File: src/rtl/key_pkg.sv
// Shared constants and repeat-state encoding for the pushbutton conditioner.
package key_pkg;

  localparam int KC_DEBOUNCE_DEF = 4;
  localparam int KC_CNT_W_DEF    = 16;

  typedef enum logic [1:0] {
    RELEASED  = 2'd0,
    HELD      = 2'd1,
    REPEATING = 2'd2
  } rep_state_e;

endpackage

File: src/rtl/key_conditioner_if.sv
// Key vector bundle between the board pins and the core.
interface key_conditioner_if #(
  parameter int N_KEYS = 2
);
  logic [N_KEYS-1:0] key_n_in;
  logic [N_KEYS-1:0] key_level;
  logic [N_KEYS-1:0] key_press;
  logic [N_KEYS-1:0] key_release;
  logic              any_active;

  modport master (
    output key_n_in,
    input  key_level, key_press, key_release, any_active
  );

  modport slave (
    input  key_n_in,
    output key_level, key_press, key_release, any_active
  );
endinterface

File: src/rtl/key_channel.sv
// One key: two-flop synchroniser, debounce counter, auto-repeat FSM, registered pulses.
//   state     | meaning
//   RELEASED  | debounced level low, no repeat timing
//   HELD      | accepted press, counting toward first repeat
//   REPEATING | emitting a press pulse every REPEAT_PERIOD cycles
module key_channel
  import key_pkg::*;
#(
  parameter int DEBOUNCE_CYCLES = KC_DEBOUNCE_DEF,
  parameter int REPEAT_DELAY    = 0,
  parameter int REPEAT_PERIOD   = 8,
  parameter int CNT_W           = KC_CNT_W_DEF
) (
  input  logic clk,
  input  logic rst,
  input  logic key_n_i,
  output logic level_o,
  output logic press_o,
  output logic release_o
);

  localparam logic [CNT_W-1:0] DEB_LAST = CNT_W'(DEBOUNCE_CYCLES - 1);
  localparam logic [CNT_W-1:0] DLY_LAST = CNT_W'(REPEAT_DELAY - 1);
  localparam logic [CNT_W-1:0] PER_LAST = CNT_W'(REPEAT_PERIOD - 1);
  localparam logic [CNT_W-1:0] CNT_MAX  = '1;
  localparam logic [CNT_W-1:0] CNT_ONE  = CNT_W'(1);

  logic             s1_q, s2_q;
  logic             level_q, level_d;
  logic             press_q, press_d;
  logic             release_q, release_d;
  logic [CNT_W-1:0] dcnt_q, dcnt_d;
  logic [CNT_W-1:0] rcnt_q, rcnt_d;
  rep_state_e       state_q, state_d;
  logic             sample;
  logic             accept;

  always_ff @(posedge clk or posedge rst) begin
    if (rst) begin
      s1_q      <= 1'b1;
      s2_q      <= 1'b1;
      level_q   <= 1'b0;
      press_q   <= 1'b0;
      release_q <= 1'b0;
      dcnt_q    <= '0;
      rcnt_q    <= '0;
      state_q   <= RELEASED;
    end else begin
      s1_q      <= key_n_i;
      s2_q      <= s1_q;
      level_q   <= level_d;
      press_q   <= press_d;
      release_q <= release_d;
      dcnt_q    <= dcnt_d;
      rcnt_q    <= rcnt_d;
      state_q   <= state_d;
    end
  end

  always_comb begin
    sample    = ~s2_q;
    accept    = 1'b0;
    level_d   = level_q;
    dcnt_d    = dcnt_q;
    press_d   = 1'b0;
    release_d = 1'b0;
    rcnt_d    = rcnt_q;
    state_d   = state_q;

    if (sample == level_q) begin
      dcnt_d = '0;
    end else if (dcnt_q == DEB_LAST) begin
      accept  = 1'b1;
      level_d = sample;
      dcnt_d  = '0;
    end else if (dcnt_q != CNT_MAX) begin
      dcnt_d = dcnt_q + CNT_ONE;
    end

    press_d   = accept & sample;
    release_d = accept & ~sample;

    unique case (state_q)
      RELEASED: begin
        rcnt_d = '0;
        if (accept && sample) state_d = HELD;
      end
      HELD, REPEATING: begin
        // An accepted release wins over a repeat tick landing on the same edge.
        if (accept && !sample) begin
          state_d = RELEASED;
          rcnt_d  = '0;
        end else if (REPEAT_DELAY != 0) begin
          if (rcnt_q == ((state_q == HELD) ? DLY_LAST : PER_LAST)) begin
            press_d = 1'b1;
            state_d = REPEATING;
            rcnt_d  = '0;
          end else if (rcnt_q != CNT_MAX) begin
            rcnt_d = rcnt_q + CNT_ONE;
          end
        end
      end
      default: state_d = RELEASED;
    endcase
  end

  assign level_o   = level_q;
  assign press_o   = press_q;
  assign release_o = release_q;

endmodule

File: src/rtl/key_conditioner.sv
// Pushbutton front end: N_KEYS independent conditioned channels plus an any-key flag.
module key_conditioner
  import key_pkg::*;
#(
  parameter int N_KEYS          = 2,
  parameter int DEBOUNCE_CYCLES = KC_DEBOUNCE_DEF,
  parameter int REPEAT_DELAY    = 0,
  parameter int REPEAT_PERIOD   = 8,
  parameter int CNT_W           = KC_CNT_W_DEF
) (
  input logic               clk,
  input logic               rst,
  key_conditioner_if.slave  kif
);

  logic [N_KEYS-1:0] level;
  logic [N_KEYS-1:0] press;
  logic [N_KEYS-1:0] rel;

  for (genvar i = 0; i < N_KEYS; i++) begin : g_ch
    key_channel #(
      .DEBOUNCE_CYCLES (DEBOUNCE_CYCLES),
      .REPEAT_DELAY    (REPEAT_DELAY),
      .REPEAT_PERIOD   (REPEAT_PERIOD),
      .CNT_W           (CNT_W)
    ) u_ch (
      .clk       (clk),
      .rst       (rst),
      .key_n_i   (kif.key_n_in[i]),
      .level_o   (level[i]),
      .press_o   (press[i]),
      .release_o (rel[i])
    );
  end

  assign kif.key_level   = level;
  assign kif.key_press   = press;
  assign kif.key_release = rel;
  assign kif.any_active  = |level;

endmodule

File: src/flat_wrapper.sv
// flat-port wrapper written by rule: the top's interface ports become plain ports
module key_conditioner_flat import key_pkg::*;
#(
  parameter int N_KEYS          = 2,
  parameter int DEBOUNCE_CYCLES = KC_DEBOUNCE_DEF,
  parameter int REPEAT_DELAY    = 0,
  parameter int REPEAT_PERIOD   = 8,
  parameter int CNT_W           = KC_CNT_W_DEF
)
  (clk, rst, kif_key_n_in, kif_key_level, kif_key_press, kif_key_release, kif_any_active);
  key_conditioner_if #(.N_KEYS(N_KEYS)) kif_i ();
  input logic clk;
  input logic rst;
  input wire logic [$bits(kif_i.key_n_in)-1:0] kif_key_n_in;
  output wire logic [$bits(kif_i.key_level)-1:0] kif_key_level;
  output wire logic [$bits(kif_i.key_press)-1:0] kif_key_press;
  output wire logic [$bits(kif_i.key_release)-1:0] kif_key_release;
  output wire logic [$bits(kif_i.any_active)-1:0] kif_any_active;
  assign kif_i.key_n_in = kif_key_n_in;
  assign kif_key_level = kif_i.key_level;
  assign kif_key_press = kif_i.key_press;
  assign kif_key_release = kif_i.key_release;
  assign kif_any_active = kif_i.any_active;
  key_conditioner #(.N_KEYS(N_KEYS), .DEBOUNCE_CYCLES(DEBOUNCE_CYCLES), .REPEAT_DELAY(REPEAT_DELAY), .REPEAT_PERIOD(REPEAT_PERIOD), .CNT_W(CNT_W)) u_core (.clk(clk), .rst(rst), .kif(kif_i));
endmodule
File: config.mk
export PLATFORM = asap7
export DESIGN_NAME = key_conditioner_flat
export DESIGN_NICKNAME = d
export VERILOG_FILES = /design/src/rtl/key_pkg.sv /design/src/rtl/key_conditioner_if.sv /design/src/rtl/key_channel.sv /design/src/rtl/key_conditioner.sv /design/src/flat_wrapper.sv
export SDC_FILE = /design/constraint.sdc
export NUM_CORES = 1
export LEC_CHECK = 0
export BUFFER_PORTS_ARGS = -buffer_cell BUFx2_ASAP7_75t_R
export CAP_MARGIN = 30
export CORE_UTILIZATION = 55
export CORNER = TC
export DETAILED_ROUTE_END_ITERATION = 7
export GPL_ROUTABILITY_DRIVEN = 0
export HOLD_SLACK_MARGIN = 6.0
export PLACE_DENSITY = 0.77
export SYNTH_ARGS = -nofsm -noshare
export SYNTH_HDL_FRONTEND = slang
export SYNTH_HIERARCHICAL = 1
export SYNTH_MINIMUM_KEEP_SIZE = 0
export SYNTH_SLANG_ARGS = --single-unit
export TNS_END_PERCENT = 20
File: constraint.sdc
# times in ps, capacitances in fF
create_clock -name clk -period 300 [get_ports clk]
set_input_delay 15 -clock clk [delete_from_list [all_inputs] [get_ports clk]]
set_output_delay 15 -clock clk [all_outputs]
set_load 2 [all_outputs]
## After elaboration in Yosys (flattened, before gate mapping)

Cells that the tools add are included.

- Add/subtract/negate cells: 2
- Equal/unequal tests: 6
- Muxes and demuxes: 10
- Bitwise operators: 8
- Reductions and logical operators: 5

Operator list:

| kind | count |
|---|---|
| $mux 16 | 6 |
| $add 16x1->16 const B | 2 |
| $eq 16x2->1 const B | 2 |
| $ne 16x16->1 const B | 2 |
| $reduce_bool 3->1 | 2 |
| $and 1x1->1 | 4 |
| $mux 1 | 4 |
| $not 1->1 | 4 |
| $reduce_and 2->1 | 2 |
| $eq 1x1->1 | 2 |
| $reduce_or 2->1 | 1 |

- Flip-flop bits (word level): 42
- Bits of input ports: 4
- Output and inout bits: 7

## Longest topological paths before layout

Gate-level depths: netlist of the first run.

- Depth in word-level cells: 4
- Mapped depth: 7

## By module

Netlist of the first run, hierarchy kept.

By module, submodules not included:

| module | instances | cells an instance | area each (um2) | seq. area each (um2) |
|---|---|---|---|---|
| key_channel | 2 | 104 | 15.921 | 7.961 |
| key_conditioner | 1 | 1 | 0.175 | 0.000 |

## Worst setup path before layout of the first run

No wires, ideal clock.

- Kind: register to register
- From: reg u_core.g_ch[0].u_ch.dcnt_q[0]
- To: reg u_core.g_ch[0].u_ch.dcnt_q[12]
- Setup time: 18.8 ps
- Data arrival time: 289.8 ps
- Path slack: -8.6 ps
- Stages on the path, launching flop included: 8
- Path buffers: 2
- Period minus slack after synthesis: 308.6 ps
- Cell sequence: DFFASRHQNx1 OR5x1 OR5x1 BUFx3 OR2x6 NOR2x2 BUFx6f OA21x2

- Longest elaborated chain between the ends: 4

RTL lines:

| what | line | RTL |
|---|---|---|
| start, declared | key_channel.sv:32 | `logic [CNT_W-1:0] dcnt_q, dcnt_d;` |
| start signal, assigned | key_channel.sv:54 | `dcnt_q <= dcnt_d;` |
| $add 16x1->16 | key_channel.sv:77 | `dcnt_d = dcnt_q + CNT_ONE;` |
| $mux 16 | key_channel.sv:76 | `end else if (dcnt_q != CNT_MAX) begin` |
| $mux 16 | key_channel.sv:72 | `end else if (dcnt_q == DEB_LAST) begin` |
| $mux 16 | key_channel.sv:70 | `if (sample == level_q) begin` |

Parallel ways exist; a longest one is shown, timed or not. The select of a mux whose other input is x is not followed.
A chain may end at the register's enable or synchronous reset.

## Worst setup path in the final report of the first run

- From: reg u_core.g_ch[1].u_ch.dcnt_q[2]
- To: reg u_core.g_ch[1].u_ch.dcnt_q[12]

- Longest elaborated chain between the ends: 4

RTL lines:

| what | line |
|---|---|
| start, declared | key_channel.sv:32 |
| start signal, assigned | key_channel.sv:54 |
| $add 16x1->16 | key_channel.sv:77 |
| $mux 16 | key_channel.sv:76 |
| $mux 16 | key_channel.sv:72 |
| $mux 16 | key_channel.sv:70 |

Parallel ways exist; a longest one is shown, timed or not. The select of a mux whose other input is x is not followed.

==> key figures, run 1 <==
Status
  • Status: finished, final reports clean

CTS
  • CTS tree: done
  • CTS max path bufs: 2
  • H-tree depth: 2
  • Cts repair resizes: 0
  • Worst skew pair latency: between 50 and 60 ps
  • Postcts setup bufs: 0
  • Root buffer cell: BUFx2
  • CTS sink cnt: 42
  • CTS Hold Bufs: 10
  • Clock slew at reported path FFs: 37 ps
  • Clock buffer count from CTS: 5

Floorplan
  • DIE HEIGHT: between 9 and 10 um
  • # IOs: 11
  • # rows: 27
  • Area of the core: ~55 um^2
  • Starting density of the core: 58.10%
  • Die ar.: 92.72 um^2
  • DIE WIDTH: 9.629 um

GRT
  • M2 usage: about 18%
  • M4 Use GR: 2.220%
  • Busiest grt layer: M2
  • GRT overflow: 0
  • Vias in the first global route: around 2k
  • Maximum number of pins on one net before global-route repair: 22
  • Global routing usage on M3: between 15 and 20%
  • GRT Util Overall: 7.684%
  • First-pass GRT wire length: between 800 and 900 um

Synth
  • Mapped cell area: ~32 um^2
  • Register bit total from synthesis: 42
  • Top-count cell post-synth: DFFASRHQNx1
  • Netlist cell types: 28
  • Synth top cells by count: DFFASRHQNx1, INVx1, AND3x1, OR3x1, XOR2x2
  • FFs w/ async S/R, synth: between 90% and 100%
  • Yosys top cell area share: 49.73%
  • Primary FF master, synth: DFFASRHQNx1
  • Post-synth top area cell: DFFASRHQNx1
  • Gate Count Post-Synth: ~210
  • Ys Warns: 35
  • Post-synthesis area per instance: approximately 0.15 um^2
  • Top cells by area, synth: DFFASRHQNx1, XOR2x2, AND3x1
  • Seq/Total Area, Yosys: between 40% and 50%

Detailed routing
  • DRT Pass-1 Iters: 3
  • Routed WL per cell: approximately 1.5 um
  • Drt total wl: 515 um
  • DR vias: between 2k and 2.5k
  • Initial DRC count: between 50 and 60
  • DRC Markers: 0
  • DR vias/cell: roughly 6.3
  • Final ANT Viol Nets: 0

Run
  • Max cap viols: 0

Timing
  • Final hold vios: 0
  • RSZ-0062 raised after global routing: no
  • Worst hold margin: 15.69 ps
  • Rel. slew slack: 43.58%
  • Fin. max-slew vios: 0
  • # setup viols final: 0
  • Least-Margin Pin Slew: about 180 ps
  • Max frequency: 3493 MHz
  • Final Skew: 4.459 ps
  • Period utilization: about 95%
  • Period minus WS final: about 290 ps
  • Final setup margin: ~14 ps

Placed design
  • Pre-CTS worst setup slack: 21.51 ps
  • Post-detail-place hpwl: about 380 um
  • Post-Place Cell Area: 37.65 um^2
  • Cells after DPL: ~330
  • Input/output buffers: 10

Worst setup path
  • CP Max Fanout: 11
  • Worst reg2reg path depth: 5
  • Startpoint types: register
  • Worst setup EP type: register
  • Crit path kind: register to register
  • Reg2reg setup slack: around 14 ps
  • Reg-to-reg endpoint: u_core/g_ch[1].u_ch/dcnt_q[12]$_DFFE_PP0P_
  • Reg-to-Reg Start: u_core/g_ch[1].u_ch/dcnt_q[2]$_DFFE_PP0P_
  • Critical Path AT: 325 ps
  • CP required: 338 ps

Final layout
  • Final instance area: roughly 40 um^2
  • Nets: ~300
  • Final std cells w/o fill: 350
  • Area grow syn2layout: 22.40%
  • Fraction of layout cells with a size suffix above 1: a little under two fifths
  • Antenna fix cells: 0

Min path
  • Worst Hold Class: input port to asynchronous set/reset pin

Power and ir drop
  • Leakage Power: 0.03179 uW
  • Overall Power: roughly 400 uW
  • VDD IR max: 3.195 mV
  • Cell area power density: around 10000 nW/um^2
## logic make-up (layout without fill, tap and decap cells)
kind of cell / after synthesis / count (layout) / share of synthesized area, %
compound gates: 36 / 36 / 11.84
buf+inv: 30 / 77 / 5.191
simple gates: 85 / 85 / 25.96
xor+xnor: 14 / 14 / 7.013
other cells: 2 / 42 / 0.2732
flops: 42 / 42 / 49.73
## through the flow
step                utilization (%)  TNS [ps]
finish                        71.11         0
global route                  71.11         0
CTS                           71.11         0
detailed placement            68.31         0
global placement              68.31         0
floorplan                         -    -92.40
## worst max path at each step
stage	start	end	slack [ps]	cells past startpoint
after floorplan	u_core/g_ch[0].u_ch/dcnt_q[0]$_DFFE_PP0P_	u_core/g_ch[0].u_ch/dcnt_q[12]$_DFFE_PP0P_	-9	7
after global placement	u_core/g_ch[1].u_ch/dcnt_q[2]$_DFFE_PP0P_	u_core/g_ch[1].u_ch/dcnt_q[14]$_DFFE_PP0P_	23	6
after detailed placement	u_core/g_ch[0].u_ch/dcnt_q[4]$_DFFE_PP0P_	u_core/g_ch[0].u_ch/dcnt_q[14]$_DFFE_PP0P_	22	6
after CTS	u_core/g_ch[1].u_ch/dcnt_q[2]$_DFFE_PP0P_	u_core/g_ch[1].u_ch/dcnt_q[12]$_DFFE_PP0P_	16	5
after global routing	u_core/g_ch[1].u_ch/dcnt_q[2]$_DFFE_PP0P_	u_core/g_ch[1].u_ch/dcnt_q[12]$_DFFE_PP0P_	9	5
final	u_core/g_ch[1].u_ch/dcnt_q[2]$_DFFE_PP0P_	u_core/g_ch[1].u_ch/dcnt_q[12]$_DFFE_PP0P_	14	5
## critical path: stages (launching register included)
cell and delay [ps]:
DFFASRHQNx1 69, OR5x1 55, OR5x1 56, OR2x6 32, NOR2x2 25, OA21x2 31
## metal layers
layer	share of wire, %	vias to the layer above	wire length, um
M3	48	123	245
M6	0	0	0
M4	12	9	61
M7	0	-	0
M1	-	848	-
M5	1.7	0	9
M2	39	1216	199
## state kept, by name (all words and copies together), names as in the netlist
name                        count
u_core/g_ch.u_ch/dcnt_q        32
u_core/g_ch.u_ch/level_o        2
u_core/g_ch.u_ch/press_o        2
u_core/g_ch.u_ch/release_o      2
u_core/g_ch.u_ch/s1_q           2
u_core/g_ch.u_ch/s2_q           2
## report_power, final
| part | internal [uW] | total, uW | leakage [uW] | switching [uW] |
|---|---|---|---|---|
| Combinational | 80.0 | 164 | 0.0246 | 84.3 |
| Sequential | 125 | 138 | 0.00623 | 12.9 |
| Clock | 45.3 | 97.8 | 0.000955 | 52.5 |
## cell type report
class | count | area [um^2]
well taps | 54 | 1.575
multi-input cells | 135 | 14.35
clock buffers | 8 | 0.8165
fillers | 276 | 15.92
tie cells | 42 | 1.837
flip-flops and latches | 42 | 15.92
inverters | 24 | 1.050
repair buffers | 45 | 3.645
## cells in the final DEF, fill, tap and decap left out, drive strengths merged
cell type	synthesis	final
INV	24	24
AND5	4	4
OR5	4	4
DFFASRHQN	42	42
NAND2	4	4
OR4	4	4
AO21	18	18
AND2	6	6
OA21	6	6
TIEHI	2	42
OA211	2	2
XOR2	12	12
AOI21	2	2
OR2	13	13
AND3	14	14
OAI21	6	6
OAI22	2	2
BUF	6	53
AND4	10	10
OR3	18	18
XNOR2	2	2
NOR2	8	8
Power figures use the tool's default switching activity.
==> run 2, diff against run 1 <==
Settings changed: ABC_AREA from default to 1, CORE_UTILIZATION 55 to 56, PLACE_DENSITY 0.77 to 0.78.
==> run 2 against run 1 <==
Cell count increased by 11%. Synthesized area increased by 20%. Via count increased by 1.1%. Utilization decreased by 6.1 points. Critical path depth increased by 1. Largest cell class is now multi-input combinational cells.
==> key figures, run 2 <==
Status
  • Status: finished, final reports clean

Worst setup path
  • Startpoint types: register
  • Critical Path AT: 311 ps (-14 ps)
  • Crit path kind: register to register
  • CP required: 334 ps (-4 ps)
  • CP Max Fanout: 16 (+5)
  • Worst setup EP type: register

GRT
  • Maximum number of pins on one net before global-route repair: 22 (unchanged)
  • Vias in the first global route: 2045 (+2.3%)
  • First-pass GRT wire length: 935 um (+5.9%)
  • GRT overflow: 0 (unchanged)
  • GRT Util Overall: 6.710% (-0.97 points)

Detailed routing
  • DR vias: 2220 (+1.1%)
  • Initial DRC count: 82 (+46%)
  • DRC Markers: 0 (unchanged)
  • Drt total wl: 539 um (+4.7%)
  • DRT Pass-1 Iters: 3 (unchanged)
  • M2 Wirelength: 233 um (+17%)
  • WL M3: 251 um (+2.4%)
  • Final ANT Viol Nets: 0 (unchanged)
  • DR vias/cell: 5.722 (-8.8%)
  • Routed WL per cell: 1.389 um (-5.6%)
  • Routed wl M4: 47 um (-23%)

Floorplan
  • # IOs: 11 (unchanged)
  • Area of the core: 66.92 um^2 (+21%)
  • Starting density of the core: 57.60% (-0.49 points)
  • DIE HEIGHT: 10.30 um (+6.9%)
  • Die ar.: 106.0 um^2 (+14%)
  • # rows: 30 (+11%)
  • DIE WIDTH: 10.30 um (+6.9%)

Synth
  • FFs w/ async S/R, synth: 100.0% (unchanged)
  • Primary FF master, synth: DFFASRHQNx1
  • Gate Count Post-Synth: 263 (+26%)
  • Register bit total from synthesis: 42 (unchanged)
  • Yosys top cell area share: 41.30% (-8.4 points)
  • Post-synthesis area per instance: 0.1466 um^2 (-4.3%)
  • Netlist cell types: 23 (-18%)
  • Synth top cells by count: DFFASRHQNx1, INVx1, OAI21x1, NAND2x1, NOR2x1
  • Mapped cell area: 38.55 um^2 (+20%)
  • Ys Warns: 35 (unchanged)
  • Post-synth top area cell: DFFASRHQNx1
  • Top cells by area, synth: DFFASRHQNx1, OAI21x1, NAND2x1
  • Seq/Total Area, Yosys: 41.30% (-8.4 points)

Timing
  • RSZ-0062 raised after global routing: no
  • Least-Margin Pin Slew: 185.2 ps (+4.626 ps)
  • Final hold vios: 0 (unchanged)
  • Worst hold margin: 16.39 ps (+0.6977 ps)
  • Final Skew: 6.086 ps (+1.627 ps)
  • # setup viols final: 0 (unchanged)
  • Final TNS setup: 0 ps (unchanged)
  • Final setup margin: 23.49 ps (+9.778 ps)
  • Max frequency: 3616 MHz (+3.5%)
  • Rel. slew slack: 42.13% (-1.4 points)
  • Period utilization: 92.17% (-3.3 points)
  • Fin. max-slew vios: 0 (unchanged)
  • Period minus WS final: 276.5 ps (-9.778 ps)

Power and ir drop
  • Gate power share: 38.4% (-2.7 points)
  • P_int: 199.3 uW (-20%)
  • Cell area power density: 8154 nW/um^2 (-20%)
  • Leakage Power: 0.03037 uW (-4.5%)
  • Flop pwr share: 41.1% (+6.7 points)
  • VDD IR max: 3.060 mV (-4.2%)
  • Switching Share: 43.82% (+6.4 points)
  • Share of total power in the clock network: 20.5% (-4.0 points)
  • Sw Pwr: 155.5 uW (+3.9%)
  • Overall Power: 354.9 uW (-11%)

Final layout
  • Fraction of layout cells with a size suffix above 1: 26.83% (-10 points)
  • Area grow syn2layout: 12.90%
  • Antenna fix cells: 0 (unchanged)
  • Largest register by flop count: u_core/g_ch.u_ch/dcnt_q
  • Nets: 332 (+11%)
  • Number of flip-flops in the largest register: 32 (unchanged)
  • Final core utilization: 65.03% (-6.1 points)
  • Most frequent cells in the layout: INVx1, DFFASRHQNx1, TIEHIx1

CTS
  • Clock buffer count from CTS: 5 (unchanged)
  • CTS tree: done
  • Root buffer cell: BUFx2
  • Clock slew at reported path FFs: 36 ps (about the same)
  • Cts repair resizes: 0 (unchanged)
  • CTS max path bufs: 2 (unchanged)
  • CTS sink cnt: 42 (unchanged)
  • Worst skew pair latency: 54 ps (about the same)
  • H-tree depth: 2 (unchanged)
  • Postcts setup bufs: 0 (unchanged)

Placed design
  • Input/output buffers: 10 (unchanged)
  • Post-detail-place hpwl: 417.1 um (+10%)
  • Pre-CTS worst setup slack: 28.90 ps (+7.388 ps)

Min path
  • Worst Hold Class: input port to asynchronous set/reset pin

Run
  • Max cap viols: 0 (unchanged)
==> run 2: cell types whose count changed after synthesis, moves of 8 or more <==
cell / delta
OR3x1: -12
OR2x2: -10
AND3x1: -10
AO21x2: -10
NOR2x1: +18
AND4x1: -8
AO21x1: -8
AND2x2: +12
INVx1: +18
NAND2x1: +28
OAI21x1: +30
==> run 2: power groups by stage <==
stage	clock network, uW	logic [uW]	registers (uW)
5_1_grt	78.4	143	147
3_3_place_gp	0	132	149
4_1_cts	74.4	135	146
3_5_place_dp	0	133	150
2_1_floorplan	0	116	148
6_report	72.8	136	146
==> run 2: worst paths after layout <==
path / startpoint / endpoint / slack, ps / depth (start not counted)
min: rst / u_core/g_ch[1].u_ch/release_o$_DFF_PP0_ / 16 / 4
min reg2reg: u_core/g_ch[1].u_ch/s1_q$_DFF_PP1_ / u_core/g_ch[1].u_ch/s2_q$_DFF_PP1_ / 38 / 1
max reg2reg: u_core/g_ch[0].u_ch/dcnt_q[0]$_DFFE_PP0P_ / u_core/g_ch[0].u_ch/dcnt_q[10]$_DFFE_PP0P_ / 23 / 6
max in group asynchronous: rst / u_core/g_ch[0].u_ch/s2_q$_DFF_PP1_ / 203 / 3
max: u_core/g_ch[0].u_ch/dcnt_q[0]$_DFFE_PP0P_ / u_core/g_ch[0].u_ch/dcnt_q[10]$_DFFE_PP0P_ / 23 / 6
min in group clk: kif_key_n_in[1] / u_core/g_ch[1].u_ch/s1_q$_DFF_PP1_ / 25 / 5
==> run 2: what timing repair did <==
| action | CTS | global route |
|---|---|---|
| hold buffers | 9 | 1 |
| endpoints found under the hold margin | 33 | 1 |
| setup endpoints to repair | 0 | 0 |
==> run 2: area by class of cell <==
class	count	area, um^2
fillers	360	23.40
multi-input cells	169	19.80
flip-flops and latches	42	15.92
inverters	46	2.070
tie cells	42	1.837
well taps	60	1.750
repair buffers	22	1.633
clock buffers	7	0.5103
==> run 2: through the flow <==
step           cells  area, um^2
2_1_floorplan    303       40.30
3_3_place_gp     371       42.28
3_5_place_dp     371       42.28
4_1_cts          387       43.45
5_1_grt          388       43.52
6_report         388       43.52
==> run 2: logic make-up after synthesis <==
| family | Yosys count | synth area share (%) |
|---|---|---|
| compound gates | 44 | 13.31 |
| xor+xnor | 20 | 8.321 |
| buf+inv | 50 | 7.110 |
| flops | 42 | 41.30 |
| other cells | 2 | 0.2269 |
| simple gates | 105 | 29.73 |
==> run 2: per-layer routing <==
metal	GRT usage, %	vias up	share of wire [%]
M1	-	885	-
M2	17.96	1241	43
M3	11.76	87	47
M4	1.834	7	8.7
M5	1.519	0	1.3
M6	0	0	0
M7	0	-	0
==> run 2: critical path, cell delays in order, from the launching register on <==
cell	delay (ps)
DFFASRHQNx1	81
NOR2x2	31
NAND2x1	21
NOR2x1	20
AOI21x1	25
NAND3x2	43
NAND2x1	29
==> run 3, diff against run 2 <==
Settings changed: CORE_ASPECT_RATIO from default to 0.75, REMOVE_ABC_BUFFERS from default to 1.
==> run 3 against run 2 <==
Combinational power about the same. Critical endpoint is now u_core/g_ch[0].u_ch/dcnt_q[9]$_DFFE_PP0P_. Clock-buffer cell count is 1 lower. Clock skew increased by 0.98 ps. Clock power rose by 8.7%. Highest routed layer unchanged. Maximum frequency down 1.8%.
==> key figures, run 3 (synthesized netlist as in run 2, its figures left out) <==
Power and ir drop
  • Leakage Power: 0.03020 uW (-0.54%)
  • Cell area power density: 8281 nW/um^2 (+1.6%)
  • VDD IR max: 4.268 mV (+39%)

Detailed routing
  • DR vias: 2228 (+0.36%)
  • Final ANT Viol Nets: 0 (unchanged)
  • Routed WL per cell: 1.429 um (+2.8%)
  • WL M3: 242 um (-3.6%)
  • Top Layer Used: M5
  • DR vias/cell: 5.894 (+3.0%)
  • DRT Pass-1 Iters: 2 (-1)
  • Routed wl M4: 54 um (+15%)
  • Initial DRC count: 51 (-38%)
  • Drt total wl: 540 um (+0.19%)
  • M2 Wirelength: 232 um (-0.43%)
  • DRC Markers: 0 (unchanged)

Timing
  • Period minus WS final: 281.6 ps (+5.039 ps)
  • Final TNS setup: 0 ps (unchanged)
  • Final hold vios: 0 (unchanged)
  • Final Skew: 7.065 ps (+0.9791 ps)
  • # setup viols final: 0 (unchanged)
  • Fin. max-slew vios: 0 (unchanged)
  • Least-Margin Pin Slew: 186.4 ps (+1.230 ps)
  • Period utilization: 93.85% (+1.7 points)
  • RSZ-0062 raised after global routing: no
  • Max frequency: 3552 MHz (-1.8%)
  • Rel. slew slack: 41.75% (-0.38 points)

Final layout
  • Area grow syn2layout: 11.87%
  • Final core utilization: 64.64% (-0.39 points)
  • Fraction of layout cells with a size suffix above 1: 26.38% (-0.45 points)
  • Final std cells w/o fill: 378 (-2.6%)
  • Antenna fix cells: 0 (unchanged)
  • Final instance area: 43.13 um^2 (-0.90%)
  • Most frequent cells in the layout: INVx1, DFFASRHQNx1, TIEHIx1
  • Largest register by flop count: u_core/g_ch.u_ch/dcnt_q
  • Nets: 329 (-0.90%)
  • Number of flip-flops in the largest register: 32 (unchanged)

Worst setup path
  • Crit path kind: register to register
  • Critical Path AT: 317 ps (+6 ps)
  • CP required: 335 ps (about the same)
  • Reg-to-Reg Start: u_core/g_ch[0].u_ch/dcnt_q[0]$_DFFE_PP0P_
  • Origin of the worst setup path: u_core/g_ch[0].u_ch/dcnt_q[0]$_DFFE_PP0P_
  • Worst reg2reg path depth: 6 (unchanged)
  • Worst setup EP type: register
  • CP Max Fanout: 16 (unchanged)
  • Startpoint types: register

CTS
  • CTS tree: done
  • CTS max path bufs: 2 (unchanged)
  • Clock buffer count from CTS: 5 (unchanged)
  • H-tree depth: 2 (unchanged)
  • Root buffer cell: BUFx2
  • Worst skew pair latency: 57 ps (+3 ps)
  • Clock slew at reported path FFs: 42 ps (+6 ps)
  • CTS sink cnt: 42 (unchanged)

Min path
  • Worst Hold Class: input port to asynchronous set/reset pin

Placed design
  • Input/output buffers: 10 (unchanged)
  • Cells after DPL: 361 (-2.7%)
  • Post-detail-place hpwl: 404.9 um (-2.9%)
  • Post-Place Cell Area: 41.87 um^2 (-0.97%)

Status
  • Status: finished, final reports clean

Floorplan
  • Area of the core: 66.72 um^2 (-0.30%)
  • DIE WIDTH: 11.58 um (+12%)
  • # rows: 26 (-13%)
  • # IOs: 11 (unchanged)
  • Starting density of the core: 57.78% (+0.18 points)
  • DIE HEIGHT: 9.185 um (-11%)
  • Die ar.: 106.4 um^2 (+0.33%)

GRT
  • GRT Util Overall: 6.783% (+0.074 points)
  • First-pass GRT wire length: 934 um (-0.11%)
  • GRT overflow: 0 (unchanged)
  • Maximum number of pins on one net before global-route repair: 22 (unchanged)
  • Vias in the first global route: 2028 (-0.83%)

Run
  • Max cap viols: 0 (unchanged)
[run 3: changes by cell type in the layout (fill, tap and decap cells not counted)]
| cell | change |
|---|---|
| BUFx3 | -2 |
| INVx3 | +1 |
| INVx4 | +1 |
| BUFx2 | -2 |
[run 3: path summary, 6_finish.rpt]
| kind | to | slack, ps |
|---|---|---|
| max in group asynchronous | u_core/g_ch[0].u_ch/s1_q$_DFF_PP1_ | 205 |
| min in group clk | u_core/g_ch[1].u_ch/s1_q$_DFF_PP1_ | 18 |
| min reg2reg | u_core/g_ch[0].u_ch/s2_q$_DFF_PP1_ | 44 |
| max | u_core/g_ch[0].u_ch/dcnt_q[9]$_DFFE_PP0P_ | 18 |
| max reg2reg | u_core/g_ch[0].u_ch/dcnt_q[9]$_DFFE_PP0P_ | 18 |
| min | u_core/g_ch[1].u_ch/dcnt_q[12]$_DFFE_PP0P_ | 16 |
[run 3: worst max-delay path: stages (launching register included)]
cell and delay [ps]:
DFFASRHQNx1 83, NOR2x2 31, NAND2x1 22, NOR2x1 20, AOI21x1 25, NAND3x2 44
NAND2x1 29
[run 3: layer usage]
metal | GRT usage (%) | vias up
M1 | - | 881
M2 | 18.18 | 1224
M3 | 11.51 | 115
M4 | 1.619 | 8
M5 | 2.181 | 0
M6 | 0 | 0
M7 | 0 | -
[run 3: report_power, final]
| part | switching, uW | internal (uW) | leakage (uW) |
|---|---|---|---|
| registers | 21.5 | 124 | 0.00619 |
| logic | 83.2 | 49.5 | 0.0234 |
| clock network | 55.8 | 23.3 | 0.000588 |
[run 3: cell type report]
class / count / area, um^2
clock inverters: 2 / 0.1604
well taps: 52 / 1.516
flip-flops and latches: 42 / 15.92
inverters: 46 / 2.070
multi-input cells: 169 / 19.80
repair buffers: 19 / 1.385
tie cells: 42 / 1.837
clock buffers: 6 / 0.4374
fillers: 333 / 23.59
[run 3: metrics by stage]
| step | worst slack, ps | total power, uW | hold slack [ps] |
|---|---|---|---|
| detailed placement | 27.01 | 280.2 | 20.60 |
| CTS | 19.49 | 359.1 | 16.26 |
| finish | 18.45 | 357.2 | 16.08 |
| floorplan | 41.75 | 260.6 | 4.624 |
| global route | 7.497 | 371.1 | 16.79 |
| global placement | 30.47 | 278.6 | 20.51 |
[run 3: timing repair]
item,4_1_cts,5_1_grt
setup buffers,0,0
resized for setup,0,0
hold endpoints to repair,40,0
hold buffers,9,0
